## config.mk

```make
export PLATFORM = ihp-sg13g2
export DESIGN_NAME = gray_counter
export DESIGN_NICKNAME = d
export VERILOG_FILES = /design/src/rtl/gray_pkg.sv /design/src/rtl/bin_to_gray.sv /design/src/rtl/gray_counter.sv
export SDC_FILE = /design/constraint.sdc
export NUM_CORES = 1
export LEC_CHECK = 0
export ABC_CLOCK_PERIOD_IN_PS = 2100
export BUFFER_PORTS_ARGS = -buffer_cell sg13g2_buf_2
export CAP_MARGIN = 40
export CELL_PAD_IN_SITES_DETAIL_PLACEMENT = 0
export CELL_PAD_IN_SITES_GLOBAL_PLACEMENT = 1
export CORE_AREA = 20 20 83 86
export CTS_BUF_LIST = sg13g2_buf_16
export CTS_CLUSTER_DIAMETER = 30
export DETAILED_ROUTE_END_ITERATION = 12
export DIE_AREA = 0 0 103 106
export GPL_ROUTABILITY_DRIVEN = 1
export PLACE_DENSITY_LB_ADDON = 0.1
export SYNTH_ARGS = -nofsm -noshare
export SYNTH_HDL_FRONTEND = slang
export SYNTH_HIERARCHICAL = 1
export SYNTH_SLANG_ARGS = --single-unit
```

## constraint.sdc

```tcl
create_clock -name clk -period 2.1 [get_ports clk]
set_input_delay 0.21 -clock clk [delete_from_list [all_inputs] [get_ports clk]]
set_output_delay 0.21 -clock clk [all_outputs]
set_load 0.1 [all_outputs]
```

## src/rtl/gray_pkg.sv

```systemverilog
// Shared Gray-code helpers and constants for the Gray counter slice.
// Functions operate on the widest supported word; callers zero-extend
// narrower values and keep only the low bits of the result.
package gray_pkg;

    localparam int GRAY_WIDTH_DEFAULT = 4;
    localparam int GRAY_WIDTH_MAX     = 16;

    typedef logic [GRAY_WIDTH_MAX-1:0] gray_word_t;

    // Action taken by the counter on a given clock edge.
    typedef enum logic [1:0] {
        STEP_HOLD = 2'b00,
        STEP_LOAD = 2'b01,
        STEP_UP   = 2'b10,
        STEP_DOWN = 2'b11
    } step_kind_e;

    // Binary to reflected Gray code.
    function automatic gray_word_t bin2gray(input gray_word_t b);
        return b ^ (b >> 1);
    endfunction

    // Reflected Gray code back to binary (prefix XOR from the MSB down).
    function automatic gray_word_t gray2bin(input gray_word_t g);
        gray_word_t b;
        b[GRAY_WIDTH_MAX-1] = g[GRAY_WIDTH_MAX-1];
        for (int i = GRAY_WIDTH_MAX - 2; i >= 0; i--) begin
            b[i] = b[i+1] ^ g[i];
        end
        return b;
    endfunction

endpackage

```

## src/rtl/bin_to_gray.sv

```systemverilog
// Combinational binary-to-Gray encoder, WIDTH bits wide.
// Sits in front of the gray output register so bin and gray are
// captured from the same next-state value on the same edge.
module bin_to_gray
    import gray_pkg::*;
#(
    parameter int WIDTH = GRAY_WIDTH_DEFAULT
) (
    input  logic [WIDTH-1:0] bin,
    output logic [WIDTH-1:0] gray
);

    gray_word_t bin_ext_s;
    gray_word_t gray_ext_s;

    // Zero-extend the input to the helper's word width.
    always_comb begin
        bin_ext_s              = 16'h0000;
        bin_ext_s[WIDTH-1:0]   = bin;
    end

    assign gray_ext_s = bin2gray(bin_ext_s);
    assign gray       = gray_ext_s[WIDTH-1:0];

    // Upper bits of the encoded word are always zero for a zero-extended
    // input; they are deliberately dropped.
    generate
        if (WIDTH < GRAY_WIDTH_MAX) begin : g_pad
            logic unused_hi_s;
            assign unused_hi_s = ^gray_ext_s[GRAY_WIDTH_MAX-1:WIDTH];
        end
    endgenerate

endmodule

```

## src/rtl/gray_counter.sv

```systemverilog
// Gray counter with synchronous load and registered binary, Gray and wrap
// outputs. The binary count is the state; the Gray output is encoded from
// the next binary value so both outputs come from one register update.
// Optional build macro GRAY_CNT_UPDOWN_EN adds the 'up' direction input
// and the down-count path; without it the counter counts up only.
module gray_counter
    import gray_pkg::*;
#(
    parameter int WIDTH = GRAY_WIDTH_DEFAULT
) (
    input  logic             clk,
    input  logic             rst_n,
    input  logic             en,
    input  logic             load,
    input  logic [WIDTH-1:0] load_bin,
`ifdef GRAY_CNT_UPDOWN_EN
    input  logic             up,
`endif
    output logic [WIDTH-1:0] gray,
    output logic [WIDTH-1:0] bin,
    output logic             wrap
);

    localparam logic [WIDTH-1:0] ZERO_C = {WIDTH{1'b0}};
    localparam logic [WIDTH-1:0] MAX_C  = {WIDTH{1'b1}};
    localparam logic [WIDTH-1:0] ONE_C  = {{(WIDTH-1){1'b0}}, 1'b1};

    logic             up_s;
    step_kind_e       step_s;
    logic [WIDTH-1:0] bin_next_s;
    logic [WIDTH-1:0] gray_next_s;
    logic             wrap_next_s;

    logic [WIDTH-1:0] bin_r;
    logic [WIDTH-1:0] gray_r;
    logic             wrap_r;

`ifdef GRAY_CNT_UPDOWN_EN
    assign up_s = up;
`else
    assign up_s = 1'b1;
`endif

    // Classify the action for this edge; load outranks en and direction.
    always_comb begin
        step_s = STEP_HOLD;
        if (load) begin
            step_s = STEP_LOAD;
        end else if (en) begin
            if (up_s) begin
                step_s = STEP_UP;
            end else begin
                step_s = STEP_DOWN;
            end
        end else begin
            step_s = STEP_HOLD;
        end
    end

    // Next binary count and wrap pulse; wrap only ever comes from an en step.
    always_comb begin
        bin_next_s  = bin_r;
        wrap_next_s = 1'b0;
        case (step_s)
            STEP_LOAD: begin
                bin_next_s  = load_bin;
                wrap_next_s = 1'b0;
            end
            STEP_UP: begin
                bin_next_s  = bin_r + ONE_C;
                wrap_next_s = (bin_r == MAX_C);
            end
            STEP_DOWN: begin
                bin_next_s  = bin_r - ONE_C;
                wrap_next_s = (bin_r == ZERO_C);
            end
            STEP_HOLD: begin
                bin_next_s  = bin_r;
                wrap_next_s = 1'b0;
            end
            default: begin
                bin_next_s  = bin_r;
                wrap_next_s = 1'b0;
            end
        endcase
    end

    bin_to_gray #(
        .WIDTH (WIDTH)
    ) u_bin_to_gray (
        .bin  (bin_next_s),
        .gray (gray_next_s)
    );

    // Output registers; reset clears everything with no clock required.
    always_ff @(posedge clk or negedge rst_n) begin
        if (!rst_n) begin
            bin_r  <= ZERO_C;
            gray_r <= ZERO_C;
            wrap_r <= 1'b0;
        end else begin
            bin_r  <= bin_next_s;
            gray_r <= gray_next_s;
            wrap_r <= wrap_next_s;
        end
    end

    assign bin  = bin_r;
    assign gray = gray_r;
    assign wrap = wrap_r;

endmodule

```

==> impl_metrics.tcl, run 1 <==
set metrics [dict create \
    status "finished clean" \
    fp.dieH_um 106 \
    clk_pin_slew_ns 0.02 \
    vias_per_cell 5.22 \
    p_int_w 0.000501 \
    grt_remaining_overflow 0 \
    synth_area_per_cell_sq_um 21.4 \
    setup_tns_ns 0 \
    grt_max_degree 7 \
    yosysTopAreaCellShare 0.664 \
    grt_pass1_vias 307 \
    fin_crit_sh 0.447 \
    period_minus_slack_ns 0.938 \
    synth_nets 39 \
    grt_use_total 0.0180 \
    crit_path_max_fanout 5 \
    ctsResizeCount 0 \
    initial_core_util 0.176 \
    rsz0062_at_grt "no" \
    synthSimpleGateAreaFrac 0.0984 \
    crit_chain "nand4_1 -> xnor2_1 -> o21ai_1 -> xor2_1" \
    p_sw_w 0.000172 \
    grt_pass1_wl_um 1960 \
    tapCellCount 0 \
    path_buf_inv 0 \
    cts_setup_buffers 0 \
    synth-compound-area-share 0.0546 \
    route.detailed.drc 0 \
    critPathCaptureType "register" \
    seqCellArea_sq_um 441 \
    root_buffer "buf_16" \
    synth.yosys.seq_area_share 0.664 \
    final_max_slew_viol_count 0 \
    hpwl_um 1130 \
    cp.arrival_ns 0.93 \
    synth_top_area_cell "dfrbpq_1" \
    worstSetupPathType "reg -> reg" \
    final_cell_area_sq_um 951 \
    clock_latency_ns 0.12 \
    power_frac_comb 0.208 \
    die_w_um 103 \
    first_pass_iters 2 \
    synth_cell_types 10 \
    slowest_delay_ns 0.23 \
    crit_start "bin[0]" \
    drt_iter0_drc 4 \
    numCtsBuffers 3 \
    dieArea_sq_um 10900 \
    totalWireLength_um 1290 \
    ir_drop_uv 3230 \
    pre_cts_ws_ns 1.09 \
    ys_seq_elements 9 \
    cap_violations 0 \
    p_leak_nw 181 \
    p_clk_frac 0.390 \
    final_hold_viol_count 0 \
    synth_cells 31 \
    rows 16 \
    vias 266 \
    relSlewSlack 0.913 \
    avgRoutedWirePerCell_um 25.4 \
    synthMuxAreaShare 0 \
    cts_hold_buf 0 \
    layout-drive-gt1-share 0.373 \
    r2r-start "bin[0]" \
    hold_start "load" \
    synth.area.top_cells "dfrbpq_1 66%, xor2_1 11%, nand2_1 5.5%" \
    portBuffers 16 \
    syn_to_final_growth_pct 43.2 \
    p_per_area_nw_per_um2 708 \
    clk_path_buf_depth 2 \
    finalSetupViolations 0 \
    cp_slowest_cell "dfrbpq_1" \
    multi_input_area_sq_um 203 \
    drv_fanout 0 \
    seqPwrFrac 0.402 \
    startpoint_type "register" \
    antenna_found_initial 0 \
    tightest_slew_ns 0.217 \
    dpl-instance-area_sq_um 809 \
    synth.yosys.warnings 4 \
    ioPinCount 17 \
    hold_path.class "in -> reg" \
    skew_ns 0.000279 \
    fmax_ghz 1.07 \
    tritoncts "done" \
    synthXorXnorAreaFrac 0.153 \
    critPathRequiredTime_ns 2.09 \
    finalWorstSetupSlack_ns 1.16 \
    synth_comb_area_leader "XOR/XNOR gates" \
    place_congestion 0.504 \
    h-tree-depth 1 \
    finalNetCount 60 \
    swShare 0.256 \
    n_fill_cell 271 \
    core_area_sq_um 3770 \
    clock_sinks 9 \
    cp_top_family "XOR/XNOR gates" \
    antennaDiodeCount 0 \
    syn-cell-area_sq_um 664 \
    ant_nets 0 \
]
worst paths after layout:
check / endpoint / slack, ns / cells past startpoint
max: gray[2] / 1.16 / 4
min: wrap / 0.25 / 2
max reg2reg: gray[2] / 1.16 / 4
min reg2reg: wrap / 0.31 / 2
max in group asynchronous: bin[0] / 1.59 / 2
min in group asynchronous: gray[3] / 0.28 / 1
cell usage after synthesis:
cell type,number
nand3_1,1
buf_1,2
o21ai_1,4
xnor2_1,2
inv_1,1
nand2_1,5
nor3_1,1
nand4_1,1
dfrbpq_1,9
xor2_1,5
placed cells by master (no fill, tap or decap):
cell	netlist	final
buf_2	0	16
dfrbpq_1	9	9
xor2_1	5	5
nand2_1	5	5
o21ai_1	4	4
buf_16	0	3
xnor2_1	2	2
inv_1	1	2
buf_1	2	2
nand3_1	1	1
nand4_1	1	1
nor3_1	1	1
cells by family after synthesis:
kind of cell,after synthesis
AND/OR/NAND/NOR,8
buffers and inverters,3
XOR/XNOR,7
flip-flops,9
AO/OA/AOI/OAI,4
power by group through the flow:
| stage | Combinational (W) | Clock, W | Sequential [W] |
|---|---|---|---|
| floorplan | 0.0000215 | 0 | 0.000361 |
| global placement | 0.000142 | 0 | 0.000272 |
| detailed placement | 0.000143 | 0 | 0.000272 |
| CTS | 0.000143 | 0.000266 | 0.000271 |
| global route | 0.000147 | 0.000274 | 0.000273 |
| finish | 0.000140 | 0.000262 | 0.000271 |
worst register-to-register path: cells and delay by family (launching register included):
family | cells | stage delay [ns]
DFF | 1 | 0.23
AOI/OAI and AO/OA | 1 | 0.14
xor gates and xnor gates | 2 | 0.26
and+or+nand+nor | 1 | 0.19
per-stage QoR:
stage	util	cells	power [W]	hold WS (ns)
2_1_floorplan	-	31	0.000382	0.307
3_3_place_gp	0.214	47	0.000415	0.310
3_5_place_dp	0.214	47	0.000415	0.315
4_1_cts	0.252	51	0.000680	0.252
5_1_grt	0.252	51	0.000693	0.261
6_report	0.252	51	0.000673	0.247
flip-flops by register name, summed over array words and instances, names as in the netlist:
signal  flops
wrap        1
gray        4
bin         4
metal layers:
metal,global-route usage,wire (um),up-vias
Metal1,-,-,147
Metal2,0.0359,535,119
Metal3,0.0359,758,0
Metal4,0,0,0
Metal5,0,0,-
cell type report:
type / count / share of cell area
sequential: 9 / 0.464
multi-input combinational: 19 / 0.214
timing repair buffer: 18 / 0.168
clock buffer: 3 / 0.143
clock inverter: 1 / 0.00573
inverter: 1 / 0.00573
No activity file was read; power rests on OpenSTA's default activity.
==> run 2, diff against run 1 <==
- ABC_CLOCK_PERIOD_IN_PS: 2100 -> 900
- clock period: 2.1 -> 0.9 ns (I/O delays scaled with it)
==> run 2 against run 1 <==
Net effect: register-to-register slack worse by 1.1 ns; clock power increased by 140%; clock-buffer cell count unchanged; sequential power increased by 130%; cell area increased by 6.5%; via count rose by 4.5%; wire length rose by 11%; largest cell class unchanged; highest routed layer is now Metal4.
==> impl_metrics.tcl, run 2 (synthesized netlist as in run 1, its figures left out) <==
set metrics [dict create \
    clk_pin_slew_ns 0.02 \
    cap_violations 0 \
    critPathCaptureType "register" \
    crit_chain "nand4_1 -> xnor2_1 -> o21ai_1 -> xor2_1" \
    grt_use_total 0.0203 \
    cts_hold_buf 0 \
    setup_tns_ns 0 \
    crit_start "bin[0]" \
    final_hold_viol_count 0 \
    final_core_utilization 0.268 \
    relSlewSlack 0.914 \
    place_congestion 0.493 \
    worstSetupPathType "reg -> reg" \
    hpwl_um 1150 \
    totalWireLength_um 1430 \
    fin_crit_sh 0.974 \
    antenna_found_initial 0 \
    p_leak_nw 177 \
    portBuffers 16 \
    grt_pass1_vias 326 \
    core_area_sq_um 3770 \
    ctsResizeCount 0 \
    syn_to_final_growth_pct 52.5 \
    final_max_slew_viol_count 0 \
    r2r-start "bin[0]" \
    finalSetupViolations 0 \
    ir_drop_uv 3270 \
    rows 16 \
    grt_max_degree 8 \
    h-tree-depth 1 \
    initial_core_util 0.176 \
    period_minus_slack_ns 0.877 \
    first_pass_iters 2 \
    p_per_area_nw_per_um2 1580 \
    timing.hold.ws_ns 0.183 \
    cp_slowest_cell "dfrbpq_2" \
    layout-drive-gt1-share 0.431 \
    final_common_cell "buf_2" \
    fp.dieH_um 106 \
    rsz0062_at_grt "yes" \
    r2r-end "gray[2]" \
    skew_ns 0.000426 \
    finalNetCount 67 \
    clock_latency_ns 0.12 \
    cp.arrival_ns 0.87 \
    dieArea_sq_um 10900 \
    ant_nets 0 \
    numCtsBuffers 3 \
    die_w_um 103 \
    grt_remaining_overflow 0 \
    route.detailed.drc 0 \
    reg2reg_slack_ns 0.02 \
    slowest_delay_ns 0.19 \
    stdcell_count 58 \
    avgRoutedWirePerCell_um 24.7 \
    dp_cells 49 \
    fmax_ghz 1.14 \
    status "finished clean" \
    critPathRequiredTime_ns 0.90 \
    vias_per_cell 4.79 \
    crit_path_max_fanout 4 \
    hold_path.class "in -> async" \
    crit_end "gray[2]" \
    drt_iter0_drc 6 \
    antennaDiodeCount 0 \
    startpoint_type "register" \
    grt_pass1_wl_um 2170 \
    clk_path_buf_depth 2 \
    tightest_slew_ns 0.216 \
    tritoncts "done" \
    ioPinCount 17 \
    tapCellCount 0 \
    vias 278 \
    reg2reg_depth 4 \
    clock_sinks 9 \
    final_cell_mix "18 x buf_2, 7 x buf_1, 5 x xor2_1, 5 x nand2_1, 5 x dfrbpq_1" \
    root_buffer "buf_16" \
    drv_fanout 0 \
]
-- run 2: cell types whose count changed in the layout (fill, tap and decap cells not counted) --
cell / previous run / this run
buf_1: 2 / 7
dfrbpq_1: 9 / 5
dfrbpq_2: 0 / 4
buf_2: 16 / 18
-- run 2: critical path, delay by kind of cell (launching register included) --
family	cells	cell delay [ns]
DFF	1	0.19
xor gates and xnor gates	2	0.25
and+or+nand+nor	1	0.17
AOI/OAI and AO/OA	1	0.14
-- run 2: how the worst min path moves through the flow --
stage,startpoint,to,slack [ns]
2_1_floorplan,rst_n,gray[0],0.19
3_3_place_gp,bin[3],wrap,0.30
3_5_place_dp,bin[3],wrap,0.30
4_1_cts,rst_n,gray[1],0.19
5_1_grt,rst_n,gray[1],0.20
6_report,rst_n,gray[1],0.18
-- run 2: what timing repair did --
item / CTS / global route
setup endpoints to repair: 1 / 5
setup buffers: 3 / 2
gates cloned: 0 / 0
pin swaps: 3 / 5
-- run 2: layout make-up --
class                      instances  area, sq um
inverter                           1         5.44
timing repair buffer              25          214
multi-input combinational         19          203
fill                             274         2760
clock inverter                     1         5.44
sequential                         9          448
clock buffer                       3          136
-- run 2: layer usage --
layer	routed length [um]	vias up	track usage	share of wire
Metal1	-	162	-	-
Metal5	0	-	0	0
Metal3	757	2	0.0379	0.53
Metal2	670	114	0.0441	0.47
Metal4	2	0	0	0.0014
-- run 2: through the flow --
| step | setup slack (ns) | total power, W | instance area (sq um) |
|---|---|---|---|
| 2_1_floorplan | -0.116 | 0.000899 | 671 |
| 3_3_place_gp | -0.0359 | 0.000981 | 831 |
| 3_5_place_dp | -0.0296 | 0.000980 | 831 |
| 4_1_cts | -0.0191 | 0.00161 | 994 |
| 5_1_grt | -0.0551 | 0.00165 | 1010 |
| 6_report | 0.0231 | 0.00160 | 1010 |
-- run 2: power breakdown --
group	internal [W]	switching (W)
Sequential	0.000619	0.0000126
Clock	0.000487	0.000132
Combinational	0.0000807	0.000271
Total	0.00119	0.000415
==> run 3, diff against run 2 <==
- SYNTH_HIERARCHICAL: 1 -> not set
==> run 3 against run 2 <==
Net effect: largest power group is now the clock network; highest routed layer is now Metal3; critical endpoint is now bin[3]; core utilization increased by 1.2 points; via count increased by 18%; first-iteration DRC count increased to 3.0 times the previous value; critical path type unchanged; fmax increased by 25%.
==> impl_metrics.tcl, run 3 <==
set metrics [dict create \
    status "finished clean" \
    final_common_cell "buf_2" \
    clock_latency_ns 0.12 \
    p_leak_nw 175 \
    grt_remaining_overflow 0 \
    synth_cells 45 \
    root_buffer "buf_16" \
    cp_slowest_cell "dfrbpq_2" \
    slowest_delay_ns 0.21 \
    p_int_w 0.00110 \
    p_sw_w 0.000376 \
    synthSimpleGateAreaFrac 0.178 \
    avgRoutedWirePerCell_um 22.9 \
    wl_metal4_um 0 \
    skew_ns 0.000715 \
    synthXorXnorAreaFrac 0.168 \
    setup_tns_ns 0 \
    path_buf_inv 0 \
    clock_sinks 8 \
    grt_pass1_wl_um 2320 \
    cap_violations 0 \
    drt_iter0_drc 18 \
    die_w_um 103 \
    largest_register_ffs 4 \
    final_cell_area_sq_um 1060 \
    fp.dieH_um 106 \
    cts_hold_buf 0 \
    crit_path_max_fanout 7 \
    p_per_area_nw_per_um2 1400 \
    p_clk_frac 0.413 \
    crit_chain "nand4_1 -> xnor2_1 -> o21ai_1" \
    ant_nets 0 \
    initial_core_util 0.206 \
    first_pass_iters 2 \
    seqCellArea_sq_um 399 \
    synth.area.top_cells "dfrbpq_1 50%, xor2_1 11%, nand2_1 7.5%" \
    synth-compound-area-share 0.0958 \
    cts_setup_buffers 0 \
    final_cell_mix "16 x buf_2, 8 x nand2_1, 6 x o21ai_1, 6 x xor2_1" \
    ioPinCount 17 \
    tritoncts "done" \
    core_area_sq_um 3770 \
    antennaDiodeCount 0 \
    startpoint_type "register" \
    cp_top_family "flip-flops" \
    synth_nets 53 \
    n_fill_cell 264 \
    seqPwrFrac 0.380 \
    antenna_found_initial 0 \
    relSlewSlack 0.912 \
    finalNetCount 74 \
    route.detailed.drc 0 \
    ir_drop_uv 4830 \
    synth_top_flop_cell "dfrbpq_1" \
    ctsResizeCount 0 \
    numCtsBuffers 3 \
    fin_crit_sh 0.779 \
    portBuffers 16 \
    finalSetupViolations 0 \
    fmax_ghz 1.43 \
    dieArea_sq_um 10900 \
    grt_max_degree 9 \
    netlist_top_cells_count "8 x dfrbpq_1, 8 x nand2_1, 6 x o21ai_1, 6 x xor2_1, 3 x xnor2_1" \
    dpl-instance-area_sq_um 914 \
    totalWireLength_um 1490 \
    clk_pin_slew_ns 0.02 \
    drv_fanout 0 \
    final_max_slew_viol_count 0 \
    critPathCaptureType "register" \
    clk_path_buf_depth 2 \
    wl_metal2_um 725 \
    tapCellCount 0 \
    ys_seq_elements 8 \
    hpwl_um 1250 \
    tightest_slew_ns 0.220 \
    multi_input_area_sq_um 343 \
    grt_use_total 0.0204 \
    synth.yosys.warnings 1 \
    synth_cell_types 17 \
    final_hold_viol_count 0 \
    route.metal3.wl_um 760 \
    swShare 0.255 \
    period_minus_slack_ns 0.701 \
    worstSetupPathType "reg -> reg" \
    grt_pass1_vias 389 \
    synth_top_area_cell "dfrbpq_1" \
    critPathRequiredTime_ns 0.89 \
    hold_path.class "in -> reg" \
    h-tree-depth 1 \
    synth.yosys.seq_area_share 0.505 \
    power_frac_comb 0.207 \
    vias 329 \
    syn-cell-area_sq_um 777 \
    place_congestion 0.504 \
    vias_per_cell 5.06 \
    synthMuxAreaShare 0 \
    layout-drive-gt1-share 0.354 \
    synth_area_per_cell_sq_um 17.3 \
    cp.arrival_ns 0.69 \
    synth_comb_area_leader "simple AND/OR/NAND/NOR gates" \
    rsz0062_at_grt "no" \
    rows 16 \
    yosysTopAreaCellShare 0.505 \
    syn_to_final_growth_pct 36.0 \
]
==> run 3: area by class of cell <==
type                       instances  area share
sequential                         8       0.378
multi-input combinational         33       0.325
timing repair buffer              19       0.158
clock buffer                       3       0.129
clock inverter                     1     0.00515
inverter                           1     0.00515
==> run 3: worst paths after layout <==
| path | startpoint | to | slack [ns] | cells past startpoint |
|---|---|---|---|---|
| worst max-delay path | bin[0] | bin[3] | 0.20 | 3 |
| worst min-delay path | load_bin[0] | bin[0] | 0.15 | 3 |
| worst max register to register | bin[0] | bin[3] | 0.20 | 3 |
| worst min register to register | bin[2] | wrap | 0.35 | 2 |
| max in group asynchronous | rst_n | bin[0] | 0.65 | 1 |
| min in group asynchronous | rst_n | bin[3] | 0.23 | 1 |
==> run 3: cell families (layout without fill, tap and decap cells) <==
family,Yosys count,in the layout
DFF,8,8
buffers and inverters,4,24
xor gates and xnor gates,9,9
AOI/OAI and AO/OA,8,8
and+or+nand+nor,16,16
==> run 3: metrics by stage <==
stage	hold WS (ns)	power, W	utilization	instances	worst slack [ns]
final	0.148	0.00148	0.280	65	0.199
after global routing	0.163	0.00153	0.280	65	0.153
after CTS	0.144	0.00149	0.280	65	0.198
after detailed placement	0.269	0.000875	0.242	61	0.204
after global placement	0.274	0.000876	0.242	61	0.205
after floorplan	0.186	0.000805	-	45	0.0426
==> run 3: per-layer routing <==
| layer | vias to the layer above | track usage | part of all wire |
|---|---|---|---|
| Metal5 | - | 0 | 0 |
| Metal3 | 0 | 0.0392 | 0.51 |
| Metal4 | 0 | 0 | 0 |
| Metal1 | 199 | - | - |
| Metal2 | 130 | 0.0428 | 0.49 |
==> run 3: power by group through the flow <==
stage               logic [W]  clock network [W]  registers [W]
global placement     0.000311                  0       0.000564
global route         0.000323           0.000637       0.000567
floorplan           0.0000883                  0       0.000716
CTS                  0.000310           0.000621       0.000563
detailed placement   0.000309                  0       0.000566
finish               0.000305           0.000610       0.000562
==> run 3: tightest hold or removal path: stages <==
cell and delay (ns):
buf_2 0.06, nand2_1 0.04, o21ai_1 0.04
